$ cat config.mk
export PLATFORM = ihp-sg13g2
export DESIGN_NAME = m_bridge
export DESIGN_NICKNAME = d
export VERILOG_FILES = /design/src/rtl/m_bridge.sv
export SDC_FILE = /design/constraint.sdc
export NUM_CORES = 1
export LEC_CHECK = 0
export BUFFER_PORTS_ARGS = -buffer_cell sg13g2_buf_4
export CORE_MARGIN = 24
export CORE_UTILIZATION = 45
export CTS_BUF_LIST = sg13g2_buf_8 sg13g2_buf_16
export DETAILED_ROUTE_END_ITERATION = 8
export PLACE_DENSITY = 0.74
export SYNTH_ARGS = -nofsm -noshare
export SYNTH_HDL_FRONTEND = slang
export SYNTH_SLANG_ARGS = --single-unit
$ cat constraint.sdc
create_clock -name clk -period 1.1 [get_ports clk]
set_input_delay 0.22 -clock clk [delete_from_list [all_inputs] [get_ports clk]]
set_output_delay 0.22 -clock clk [all_outputs]
set_load 0.01 [all_outputs]
$ cat src/rtl/m_bridge.sv
// m_bridge: M-stage load/store to req/ack memory bridge with a one-entry posted write buffer and transaction timeout.
// Optional store-to-load forwarding from the write buffer when M_BRIDGE_FWD_EN is defined.
module m_bridge #(
  parameter int unsigned TIMEOUT = 255
) (
  input  logic        clk,
  input  logic        reset,
  input  logic [31:0] m_addr,
  input  logic [31:0] m_wdata,
  input  logic [3:0]  m_be,
  input  logic        m_we,
  input  logic        m_rd,
  output logic [31:0] m_rdata,
  output logic        m_stall,
  output logic        mem_req,
  output logic        mem_we,
  output logic [31:0] mem_addr,
  output logic [31:0] mem_wdata,
  output logic [3:0]  mem_be,
  input  logic        mem_ack,
  input  logic [31:0] mem_rdata,
  output logic        bus_err
);

  localparam logic [1:0] S_IDLE = 2'd0;
  localparam logic [1:0] S_WR   = 2'd1;
  localparam logic [1:0] S_RD   = 2'd2;
  localparam logic [1:0] S_DONE = 2'd3;
  localparam logic [7:0] CNT_LAST = 8'(TIMEOUT - 1);

  logic [1:0]  state, state_nxt;
  logic        wb_valid, wb_valid_nxt;
  logic [31:0] wb_addr, wb_addr_nxt;
  logic [31:0] wb_data, wb_data_nxt;
  logic [3:0]  wb_be, wb_be_nxt;
  logic [7:0]  cnt, cnt_nxt;
  logic [31:0] rdata_q, rdata_nxt;
  logic        fwd_q, fwd_nxt;
  logic        bus_err_nxt;
  logic        mem_req_nxt, mem_we_nxt;
  logic [31:0] mem_addr_nxt, mem_wdata_nxt;
  logic [3:0]  mem_be_nxt;

  logic        wr_ack, st_acc, ld_req, timeout_hit, fwd_hit;
  logic [31:0] word_addr;
  logic        unused_addr_lo;

  assign word_addr      = {m_addr[31:2], 2'b00};
  assign unused_addr_lo = ^m_addr[1:0];
  assign wr_ack         = (state == S_WR) && mem_ack;
  assign st_acc         = m_we && (!wb_valid || wr_ack);
  assign ld_req         = m_rd && !m_we;
  assign timeout_hit    = !mem_ack && (cnt == CNT_LAST);
  assign m_rdata        = rdata_q;

`ifdef M_BRIDGE_FWD_EN
  // Full-word buffered store to the same word answers the load without a memory read.
  assign fwd_hit = ld_req && !fwd_q && wb_valid && (wb_be == 4'b1111) &&
                   (wb_addr[31:2] == m_addr[31:2]) && ((state == S_IDLE) || (state == S_WR));
`else
  assign fwd_hit = 1'b0;
`endif

  // Core stall: stores wait for a free buffer, loads wait for data.
  always_comb begin
    m_stall = 1'b0;
    if (m_we) begin
      m_stall = !st_acc;
    end else if (m_rd) begin
      m_stall = !((state == S_DONE) || fwd_q);
    end
  end

  // Next state and next register values.
  always_comb begin
    state_nxt     = state;
    wb_valid_nxt  = wb_valid;
    wb_addr_nxt   = wb_addr;
    wb_data_nxt   = wb_data;
    wb_be_nxt     = wb_be;
    cnt_nxt       = cnt;
    rdata_nxt     = rdata_q;
    fwd_nxt       = 1'b0;
    bus_err_nxt   = bus_err;
    mem_req_nxt   = mem_req;
    mem_we_nxt    = mem_we;
    mem_addr_nxt  = mem_addr;
    mem_wdata_nxt = mem_wdata;
    mem_be_nxt    = mem_be;

    if (fwd_hit) begin
      fwd_nxt   = 1'b1;
      rdata_nxt = wb_data;
    end

    case (state)
      S_IDLE: begin
        // Drain before any load so memory sees stores in program order.
        if (wb_valid) begin
          state_nxt     = S_WR;
          cnt_nxt       = 8'd0;
          mem_req_nxt   = 1'b1;
          mem_we_nxt    = 1'b1;
          mem_addr_nxt  = wb_addr;
          mem_wdata_nxt = wb_data;
          mem_be_nxt    = wb_be;
        end else if (ld_req && !fwd_q) begin
          state_nxt    = S_RD;
          cnt_nxt      = 8'd0;
          mem_req_nxt  = 1'b1;
          mem_we_nxt   = 1'b0;
          mem_addr_nxt = word_addr;
          mem_be_nxt   = 4'b0000;
        end
      end
      S_WR: begin
        if (mem_ack) begin
          state_nxt    = S_IDLE;
          mem_req_nxt  = 1'b0;
          wb_valid_nxt = 1'b0;
        end else begin
          cnt_nxt = cnt + 8'd1;
          if (timeout_hit) begin
            state_nxt    = S_IDLE;
            mem_req_nxt  = 1'b0;
            wb_valid_nxt = 1'b0;
            bus_err_nxt  = 1'b1;
          end
        end
      end
      S_RD: begin
        if (mem_ack) begin
          state_nxt   = S_DONE;
          mem_req_nxt = 1'b0;
          rdata_nxt   = mem_rdata;
        end else begin
          cnt_nxt = cnt + 8'd1;
          if (timeout_hit) begin
            state_nxt   = S_DONE;
            mem_req_nxt = 1'b0;
            rdata_nxt   = 32'h0000_0000;
            bus_err_nxt = 1'b1;
          end
        end
      end
      default: state_nxt = S_IDLE;
    endcase

    // Capture overrides the drain clear when a store lands on the ack edge.
    if (st_acc) begin
      wb_valid_nxt = 1'b1;
      wb_addr_nxt  = word_addr;
      wb_data_nxt  = m_wdata;
      wb_be_nxt    = m_be;
    end
  end

  always_ff @(posedge clk or negedge reset) begin
    if (!reset) begin
      state     <= S_IDLE;
      wb_valid  <= 1'b0;
      wb_addr   <= '0;
      wb_data   <= '0;
      wb_be     <= '0;
      cnt       <= '0;
      rdata_q   <= '0;
      fwd_q     <= 1'b0;
      bus_err   <= 1'b0;
      mem_req   <= 1'b0;
      mem_we    <= 1'b0;
      mem_addr  <= '0;
      mem_wdata <= '0;
      mem_be    <= '0;
    end else begin
      state     <= state_nxt;
      wb_valid  <= wb_valid_nxt;
      wb_addr   <= wb_addr_nxt;
      wb_data   <= wb_data_nxt;
      wb_be     <= wb_be_nxt;
      cnt       <= cnt_nxt;
      rdata_q   <= rdata_nxt;
      fwd_q     <= fwd_nxt;
      bus_err   <= bus_err_nxt;
      mem_req   <= mem_req_nxt;
      mem_we    <= mem_we_nxt;
      mem_addr  <= mem_addr_nxt;
      mem_wdata <= mem_wdata_nxt;
      mem_be    <= mem_be_nxt;
    end
  end

endmodule

==> impl_results.md, run 1 <==
- Max-fanout violation count: 1
- Routability Congestion: 0.567
- Min-Delay Path Class: input port to register
- F_max: 828 MHz
- Final Cycle Share: 1.10
- Synth-to-layout area growth: 48.6%
- Initial antenna violation count: 0
- N_diodes: 0
- Yosys warning count: 1
- Via count: 5,605
- Drt drc: 0
- Cell accounting for the most synthesized area: dfrbpq_1
- Clock Sinks: 178
- Setup Skew: 0.00492 ns
- R2R Path Start: state[1]$_DFFE_PN0P_
- Via/cell ratio: 5.83
- # port buffers: 204
- WP buf/inv: 3
- Status: finished, violations left
- CTS Buffer Depth: 3
- Crit. End Element: primary output
- Avg Cell Area, Syn: 23.1 µm²
- Setup CP Type: register to primary output
- Worst slew pin tran: 0.243 ns
- Synth top area share: 0.646
- Die Area: 0.0490 mm²
- # setup viols final: 93
- Max-slew headroom: 0.903
- Core Util, Final: 0.683
- Antenna viol nets, final: 0
- Worst Hold Depth: 2
- Synth area leaders: dfrbpq_1, mux2_1, and2_1
- Hpwl dp: 22.9 mm
- Clk slew on worst S/H paths: 0.03 ns
- Count of final max-slew check failures: 0
- Final hold vios: 0
- Period minus WS final: 1.21 ns
- Vias in the first global route: 5,948
- Register bit total from synthesis: 178
- Startpoint types: register
- Placed inst area: 0.0173 mm²
- Worst-Skew Late Latency: 0.37 ns
- WP data required: 0.88 ns
- Peak VDD IR: 0.0272 V
- Reg-to-Reg End: cnt[4]$_DFFE_PN0P_
- Max_cap viols: 0
- H-tree depth: 5
- Number of well taps: 0
- GRT Util Overall: 0.0792
- Final WS setup: -0.108 ns
- Leakage: 813 nW
- Hold EP: wb_be[3]$_DFFE_PN0P_
- First-pass GRT wire length: 43.7 mm
- Worst Path Arrival: 0.99 ns
- Initial drt markers: 264
- Most frequent cells in the layout: buf_4, dfrbpq_1, mux2_1
- CTS buffer count: 49
- Synth unique cells: 30
- DRT Pass-1 Iters: 4
- Register area share after synthesis: 0.646
- GR Overflow Total: 0
- Synth Flop Type: dfrbpq_1
- # rows: 45
- RSZ-0062 raised after global routing: true
- CP Cell Sequence: buf_8 -> inv_4 -> nand3_1 -> o21ai_1 -> a22oi_1 -> buf_4
- Die Y: 221 µm
- Initial Util: 0.460
- Most common cell after layout, fill and taps aside: buf_4
- Layout cell share with drive strength beyond 1: 0.375
- CTS tree: done
- Core ar.: 0.0294 mm²
- CP Max Fanout: 4
- PwrDens: 1460 mW/mm²
- Largest net degree at the start of global routing: 17
- DIE WIDTH: 221 µm
- Post-Route WL: 30.1 mm
- Tot Pwr: 29.4 mW
- CP max stage delay: 0.19 ns
- CP top delay family: buffers and inverters
- Top-Level Pins: 209
- Final Cell Area: 0.0201 mm²
- Worst path slowest cell: dfrbpq_2
- Final nets: 1,055
- Drt wl/cell: 31.3 µm
- Failing checks: fanout limit, setup timing
- HP Start: m_be[3]
- FF-to-FF path depth: 9
- Crit path depth: 6
- Synthesized area: 0.0135 mm²
- Reg2reg setup slack: -0.07 ns
- CTS Root Cell: buf_8
- Post-Synthesis Cells: 586
per-stage QoR:
stage / hold slack (ns) / setup WS, ns / setup TNS, ns / cells
CTS: 0.0155 / -0.0998 / -3.26 / 942
detailed placement: 0.280 / -0.218 / -10.16 / 869
finish: 0.0389 / -0.108 / -3.44 / 962
global route: 0.00500 / -0.166 / -11.91 / 962
floorplan: 0.278 / 0.00205 / 0 / 587
global placement: 0.275 / -0.157 / -7.35 / 868
what timing repair did:
action | 4_1_cts | 5_1_grt
setup buffers | 10 | 22
endpoints found under the setup margin | 92 | 168
gates resized for setup | 32 | 76
hold buffers | 0 | 0
pin swaps | 9 | 47
flip-flops by register name (all words and copies together) (netlist names), 2 cells and up:
name	count
m_rdata	32
cnt	8
state	2
wb_data	32
mem_wdata	32
wb_be	4
wb_addr	30
mem_addr	30
mem_be	4
logic make-up after synthesis:
| kind of cell | share of synthesized area |
|---|---|
| flops | 0.646 |
| mux | 0.133 |
| xor+xnor | 0.00322 |
| compound gates | 0.0890 |
| other cells | 0.000537 |
| buf+inv | 0.0394 |
| simple gates | 0.0893 |
worst max path at each step:
stage	start	endpoint	slack, ns
floorplan	state[1]$_DFFE_PN0P_	wb_be[0]$_DFFE_PN0P_	0.002
global placement	mem_ack	wb_addr[28]$_DFFE_PN0P_	-0.16
detailed placement	mem_ack	wb_data[14]$_DFFE_PN0P_	-0.22
CTS	state[1]$_DFFE_PN0P_	m_stall	-0.1
global route	state[1]$_DFFE_PN0P_	m_stall	-0.17
finish	state[1]$_DFFE_PN0P_	m_stall	-0.11
where the power goes:
part / internal, mW / switching, mW / total [mW]
registers: 13.1 / 1.16 / 14.2
logic: 5.60 / 3.18 / 8.78
clock network: 4.35 / 2.05 / 6.40
area by class of cell:
class	count	area, µm²
fill	1214	9320
sequential	178	8730
timing repair buffer	353	5360
multi-input combinational	356	4330
clock buffer	49	1500
clock inverter	14	76.2
inverter	10	61.7
tie	2	14.5
worst reg2reg max path, stage delays in order, from the launching register on:
cell and delay (ns):
dfrbpq_2 0.19, buf_8 0.08, buf_8 0.07, nor2_2 0.06, a221oi_1 0.08, buf_2 0.10
o21ai_1 0.17, buf_2 0.13, xnor2_1 0.08, and2_1 0.09
cell usage after synthesis, drive strengths merged, types with 3 or more instances:
cell type  count
o21ai         43
xnor2          3
or2            4
a21o          33
or3            3
buf           41
and2          68
nor2           8
mux2          99
nand3          3
a21oi         31
inv           10
a22oi          9
dfrbpq       178
nand2         41
nand2b         4
layer usage:
layer	track usage	wire length, µm
Metal3	0.119	12300
Metal4	0.000908	361
Metal5	0	0
Metal2	0.206	17400
No activity file was read; power rests on OpenSTA's default activity.
==> run 2, diff against run 1 <==
--- a/config.mk
+++ b/config.mk
@@ -5,12 +5,13 @@
 export SDC_FILE = /design/constraint.sdc
 export NUM_CORES = 1
 export LEC_CHECK = 0
-export BUFFER_PORTS_ARGS = -buffer_cell sg13g2_buf_4
+export BUFFER_PORTS_ARGS = -buffer_cell sg13g2_buf_2
 export CORE_MARGIN = 24
 export CORE_UTILIZATION = 45
 export CTS_BUF_LIST = sg13g2_buf_8 sg13g2_buf_16
 export DETAILED_ROUTE_END_ITERATION = 8
 export PLACE_DENSITY = 0.74
+export SLEW_MARGIN = 20
 export SYNTH_ARGS = -nofsm -noshare
 export SYNTH_HDL_FRONTEND = slang
 export SYNTH_SLANG_ARGS = --single-unit
==> constraint.sdc (replaced) <==
create_clock -name clk -period 1.1 [get_ports clk]
set_input_delay 0.11 -clock clk [delete_from_list [all_inputs] [get_ports clk]]
set_output_delay 0.11 -clock clk [all_outputs]
set_load 0.01 [all_outputs]
==> run 2 against run 1 <==
The flow still finishes with violations (fanout limit, setup timing). Largest power group unchanged. Critical path type is now register to register. Cell count increased by 9.6%. Cell area about the same. Combinational power decreased by 17%. Highest routed layer unchanged. Sequential cell count unchanged. Sequential power about the same. Critical path depth increased by 2. Worst hold slack got worse by 0.013 ns. First-iteration DRC count increased by 11%.
==> impl_results.md, run 2 (same netlist as run 1, synthesis figures left out) <==
- Setup CP Type: register to register
- Worst path slowest cell: dfrbpq_2
- CTS buffer count: 49 (unchanged)
- Status: finished, violations left
- Layout cell share with drive strength beyond 1: 0.323 (-0.0527)
- Max-slew headroom: 0.902 (-0.00105)
- Max_cap viols: 0 (unchanged)
- Final nets: 1,147 (+8.7%)
- Number of fill cells: 1,225 (+0.91%)
- Initial drt markers: 292 (+11%)
- Initial antenna violation count: 0 (unchanged)
- Most common cell after layout, fill and taps aside: buf_2
- Via/cell ratio: 5.60 (-3.9%)
- Worst slew pin tran: 0.245 ns (+0.00262 ns)
- GRT Util Overall: 0.0858 (+0.00661)
- FF/Latch Area: 0.00872 mm² (about the same)
- Initial Util: 0.460 (unchanged)
- Antenna viol nets, final: 0 (unchanged)
- Number of well taps: 0 (unchanged)
- Synth-to-layout area growth: 48.5% (about the same)
- Startpoint types: register
- # port buffers: 204 (unchanged)
- GR Overflow Total: 0 (unchanged)
- Vias in the first global route: 6,276 (+5.5%)
- Failing checks: fanout limit, setup timing
- Core ar.: 0.0294 mm² (unchanged)
- F_max: 860 MHz (+3.9%)
- H-tree depth: 5 (unchanged)
- Final WS setup: -0.0631 ns (+0.0453 ns)
- Final hold vios: 0 (unchanged)
- WP buf/inv: 5 (+2)
- Die Area: 0.0490 mm² (unchanged)
- # setup viols final: 41 (-56%)
- Clock power frac: 0.231 (+0.013)
- Worst-Skew Late Latency: 0.37 ns (about the same)
- N_diodes: 0 (unchanged)
- Power Internal: 21.7 mW (-5.8%)
- Via count: 5,900 (+5.3%)
- CTS Buffer Depth: 3 (unchanged)
- CP max stage delay: 0.20 ns (about the same)
- # rows: 45 (unchanged)
- Largest net degree at the start of global routing: 17 (unchanged)
- Max-fanout violation count: 1 (unchanged)
- Post-Route WL: 32.0 mm (+6.3%)
- Drt wl/cell: 30.3 µm (-3.0%)
- Placed inst area: 0.0162 mm² (-6.2%)
- Most frequent cells in the layout: buf_2, dfrbpq_1, mux2_1, dlygate4sd3_1, buf_1
- Gate power share: 0.262 (-0.037)
- Peak VDD IR: 0.0242 V (-11%)
- Count of final max-slew check failures: 0 (unchanged)
- Period minus WS final: 1.16 ns (-0.0453 ns)
- Min-Delay Path Class: input port to register
- P_sw: 6.24 mW (-2.5%)
- Leakage: 802 nW (-1.4%)
- CTS Root Cell: buf_8
- Die Y: 221 µm (unchanged)
- WP data required: 1.35 ns (+0.47 ns)
- CP Cell Sequence: buf_8 -> buf_1 -> nand2b_1 -> buf_1 -> nand2b_1 -> buf_2 -> buf_8 -> a21o_1
- Final Cycle Share: 1.06 (-0.0412)
- Final Instance Count excl. Fillers: 1,054 (+9.6%)
- CP top delay family: buffers and inverters
- Placed Cells incl. Taps: 871 (+0.23%)
- Core Util, Final: 0.683 (about the same)
- DIE WIDTH: 221 µm (unchanged)
- Fin Setup TNS: -1.02 ns (+2.42 ns)
- Worst Path Arrival: 1.41 ns (+0.42 ns)
- RSZ-0062 raised after global routing: true
- Crit. End Element: register
- PwrDens: 1390 mW/mm² (-5.1%)
- CTS tree: done
- Clock Sinks: 178 (unchanged)
- Setup Skew: 0.00752 ns (+0.00260 ns)
- Clk slew on worst S/H paths: 0.03 ns (about the same)
- Final Cell Area: 0.0201 mm² (about the same)
- Hpwl dp: 22.3 mm (-2.5%)
- CP Max Fanout: 8 (+4)
- DRT Pass-1 Iters: 4 (unchanged)
- Multi-input logic area: 0.00428 mm² (-1.0%)
- Sequential share of power: 0.507 (+0.023)
- First-pass GRT wire length: 47.0 mm (+7.6%)
- Sw Ratio: 0.224 (+0.00605)
- Routability Congestion: 0.564 (-0.44%)
- Top-Level Pins: 209 (unchanged)
- Drt drc: 0 (unchanged)
run 2: cell types whose count changed in the layout (fill, tap and decap cells not counted), moves of 3 or more:
cell and change:
dlygate4sd3_1 +99, buf_2 +212, buf_4 -198, buf_16 -7, dfrbpq_2 -3, buf_8 -13
nand2_1 +12, dfrbpq_1 +3, nand2_2 -12
run 2: through the flow:
stage / setup WS, ns / power (mW) / hold slack, ns
finish: -0.0631 / 27.9 / 0.0258
floorplan: 0.00626 / 17.7 / 0.207
global placement: -0.0160 / 20.5 / 0.272
CTS: -0.0299 / 27.5 / 0.000466
detailed placement: -0.0450 / 20.8 / 0.276
global route: -0.134 / 29.1 / 0.0208
run 2: per-layer routing:
layer / up-vias / track usage / routed length [µm]
Metal5: - / 0 / 0
Metal4: 0 / 0.000454 / 443
Metal3: 93 / 0.127 / 13000
Metal2: 2720 / 0.227 / 18600
Metal1: 3087 / - / -
run 2: tightest hold or removal path, stage by stage:
cell and delay, ns:
buf_2 0.08, or2_1 0.10, a22oi_1 0.06
run 2: what timing repair did:
item,4_1_cts,5_1_grt
endpoints found under the setup margin,86,131
resized for setup,9,45
setup buffers,6,15
pin swaps,6,35
hold endpoints to repair,129,0
hold buffers,99,0
run 2: final cells by class:
class	count	area share
clock buffer	49	0.0750
clock inverter	14	0.00380
inverter	10	0.00344
multi-input combinational	356	0.213
sequential	178	0.435
tie	2	0.000723
timing repair buffer	445	0.269
run 2: path summary, 6_finish.rpt:
kind                                                from                       end  slack [ns]  cells after the start
worst max-delay path                state[1]$_DFFE_PN0P_    m_rdata[6]$_DFFE_PN0P_       -0.06                      8
worst max register to register      state[1]$_DFFE_PN0P_    m_rdata[6]$_DFFE_PN0P_       -0.06                      8
worst min register to register  mem_addr[29]$_DFFE_PN0P_  mem_addr[29]$_DFFE_PN0P_        0.28                      2
max in group asynchronous                          reset   m_rdata[28]$_DFFE_PN0P_        0.60                      3
worst min-delay path                             mem_ack       mem_req$_DFFE_PN0P_        0.03                      3
min in group asynchronous                          reset    wb_data[8]$_DFFE_PN0P_        0.13                      2
run 2: power groups by stage:
stage	combinational [mW]	clock (mW)	sequential (mW)
after floorplan	3.51	0	14.2
after global placement	6.47	0	14.0
after detailed placement	6.61	0	14.1
after CTS	6.89	6.48	14.1
final	7.32	6.44	14.1
after global routing	7.93	6.79	14.4
==> run 3, diff against run 2 <==
--- a/config.mk
+++ b/config.mk
@@ -15,3 +15,4 @@
 export SYNTH_ARGS = -nofsm -noshare
 export SYNTH_HDL_FRONTEND = slang
 export SYNTH_SLANG_ARGS = --single-unit
+export TNS_END_PERCENT = 20
==> run 3 against run 2 <==
The flow still finishes with violations (fanout limit, setup timing). Sequential share of layout area up 0.80 points. Total power down 1.1%. Utilization down 1.2 points. Largest power group unchanged.
==> impl_results.md, run 3 (same netlist as run 1, synthesis figures left out) <==
- WP buf/inv: 2 (-3)
- FF/Latch Area: 0.00872 mm² (unchanged)
- Failing checks: fanout limit, setup timing
- Vias in the first global route: 6,273 (-0.048%)
- Placed Cells incl. Taps: 871 (unchanged)
- Core ar.: 0.0294 mm² (unchanged)
- CTS buffer count: 49 (unchanged)
- Sequential share of power: 0.512 (+0.005)
- Worst Path Arrival: 1.39 ns (-0.02 ns)
- H-tree depth: 5 (unchanged)
- Die Area: 0.0490 mm² (unchanged)
- Crit. End Element: register
- Initial antenna violation count: 0 (unchanged)
- CP max stage delay: 0.18 ns (-0.02 ns)
- Via count: 5,836 (-1.1%)
- Synth-to-layout area growth: 45.8%
- Setup CP Type: register to register
- Startpoint types: register
- Initial drt markers: 264 (-9.6%)
- Post-Route WL: 31.4 mm (-1.7%)
- Layout cell share with drive strength beyond 1: 0.320 (-0.00270)
- Final Cycle Share: 1.04 (-0.0195)
- CP top delay family: simple AND/OR/NAND/NOR gates
- Status: finished, violations left
- GRT Util Overall: 0.0858 (about the same)
- # rows: 45 (unchanged)
- Worst slew pin tran: 0.245 ns (+0.000151 ns)
- Final WS setup: -0.0417 ns (+0.0214 ns)
- Number of fill cells: 1,242 (+1.4%)
- RSZ-0062 raised after global routing: true
- First-pass GRT wire length: 47.0 mm (about the same)
- Drt drc: 0 (unchanged)
- Final Instance Count excl. Fillers: 1,041 (-1.2%)
- F_max: 876 MHz (+1.9%)
- Period minus WS final: 1.14 ns (-0.0214 ns)
- Worst-Skew Late Latency: 0.37 ns (about the same)
- DRT Pass-1 Iters: 4 (unchanged)
- DIE WIDTH: 221 µm (unchanged)
- CP Max Fanout: 8 (unchanged)
- # setup viols final: 26 (-37%)
- Antenna viol nets, final: 0 (unchanged)
- Hpwl dp: 22.3 mm (unchanged)
- Gate power share: 0.255 (-0.007)
- Count of final max-slew check failures: 0 (unchanged)
- Final nets: 1,134 (-1.1%)
- Tot Pwr: 27.6 mW (-1.1%)
- Multi-input logic area: 0.00427 mm² (-0.21%)
- Clock Sinks: 178 (unchanged)
- CTS tree: done
- Setup Skew: 0.00803 ns (+0.000514 ns)
- # port buffers: 204 (unchanged)
- Max_cap viols: 0 (unchanged)
- Max-slew headroom: 0.902 (about the same)
- Number of well taps: 0 (unchanged)
- Clk slew on worst S/H paths: 0.03 ns (about the same)
- Initial Util: 0.460 (unchanged)
- Via/cell ratio: 5.61 (+0.15%)
- Sw Ratio: 0.222 (-0.00128)
- Core Util, Final: 0.670 (-0.0123)
- Min-Delay Path Class: input port to register
- Most common cell after layout, fill and taps aside: buf_2
- Placed inst area: 0.0162 mm² (unchanged)
- Leakage: 816 nW (+1.8%)
- Most frequent cells in the layout: buf_2, dfrbpq_1, mux2_1, dlygate4sd3_1, and2_1
- CTS Buffer Depth: 3 (unchanged)
- Power Internal: 21.5 mW (-0.94%)
- P_sw: 6.13 mW (-1.7%)
- Pre-CTS WS: -0.0450 ns (unchanged)
- Hold Slack: 0.0230 ns (-0.00281 ns)
- Drt wl/cell: 30.2 µm (-0.47%)
- CTS Root Cell: buf_8
- GR Overflow Total: 0 (unchanged)
- N_diodes: 0 (unchanged)
- Die Y: 221 µm (unchanged)
- CP Cell Sequence: nand3_1 -> nor4_2 -> or2_1 -> nand2b_1 -> buf_2 -> buf_8 -> a21o_1
- WP data required: 1.35 ns (about the same)
- Worst path slowest cell: dfrbpq_1
- Clock power frac: 0.233 (+0.002)
- Peak VDD IR: 0.0241 V (-0.16%)
- PwrDens: 1400 mW/mm² (+0.72%)
- Final hold vios: 0 (unchanged)
- Routability Congestion: 0.564 (unchanged)
- Fin Setup TNS: -0.490 ns (+0.535 ns)
- Top-Level Pins: 209 (unchanged)
- Max-fanout violation count: 1 (unchanged)
- Final Cell Area: 0.0197 mm² (-1.8%)
- Largest net degree at the start of global routing: 17 (unchanged)
run 3: path summary, 6_finish.rpt:
path / slack [ns] / endpoint / cells past startpoint / startpoint
setup / recovery: -0.04 / m_rdata[6]$_DFFE_PN0P_ / 7 / cnt[6]$_DFFE_PN0P_
max in group asynchronous: 0.62 / m_rdata[28]$_DFFE_PN0P_ / 3 / reset
setup reg to reg: -0.04 / m_rdata[6]$_DFFE_PN0P_ / 7 / cnt[6]$_DFFE_PN0P_
min in group asynchronous: 0.12 / wb_data[8]$_DFFE_PN0P_ / 2 / reset
hold reg to reg: 0.28 / mem_addr[29]$_DFFE_PN0P_ / 2 / mem_addr[29]$_DFFE_PN0P_
hold / removal: 0.02 / mem_req$_DFFE_PN0P_ / 3 / mem_ack
run 3: repair_timing:
action,4_1_cts,5_1_grt
setup endpoints to repair,86,131
gates resized for setup,8,28
setup buffers,5,3
hold buffers,99,0
pin swaps,5,30
endpoints found under the hold margin,129,0
run 3: area by class of cell:
type / instances / share of cell area
clock buffer: 49 / 0.0763
clock inverter: 14 / 0.00387
inverter: 10 / 0.00350
multi-input combinational: 356 / 0.217
sequential: 178 / 0.443
tie: 2 / 0.000737
timing repair buffer: 432 / 0.256
run 3: power by group through the flow:
stage	Clock [mW]	Sequential, mW	Combinational, mW
floorplan	0	14.2	3.51
global placement	0	14.0	6.47
detailed placement	0	14.1	6.61
CTS	6.48	14.1	6.88
global route	6.79	14.4	7.65
finish	6.44	14.1	7.03
run 3: layer usage:
metal	up-vias	wire, µm	GRT usage
Metal5	-	0	0
Metal4	0	430	0.000454
Metal3	97	12900	0.126
Metal2	2673	18100	0.227
Metal1	3066	-	-
run 3: worst min-delay path, stage by stage:
cell	delay, ns
buf_2	0.08
or2_1	0.10
a22oi_1	0.06
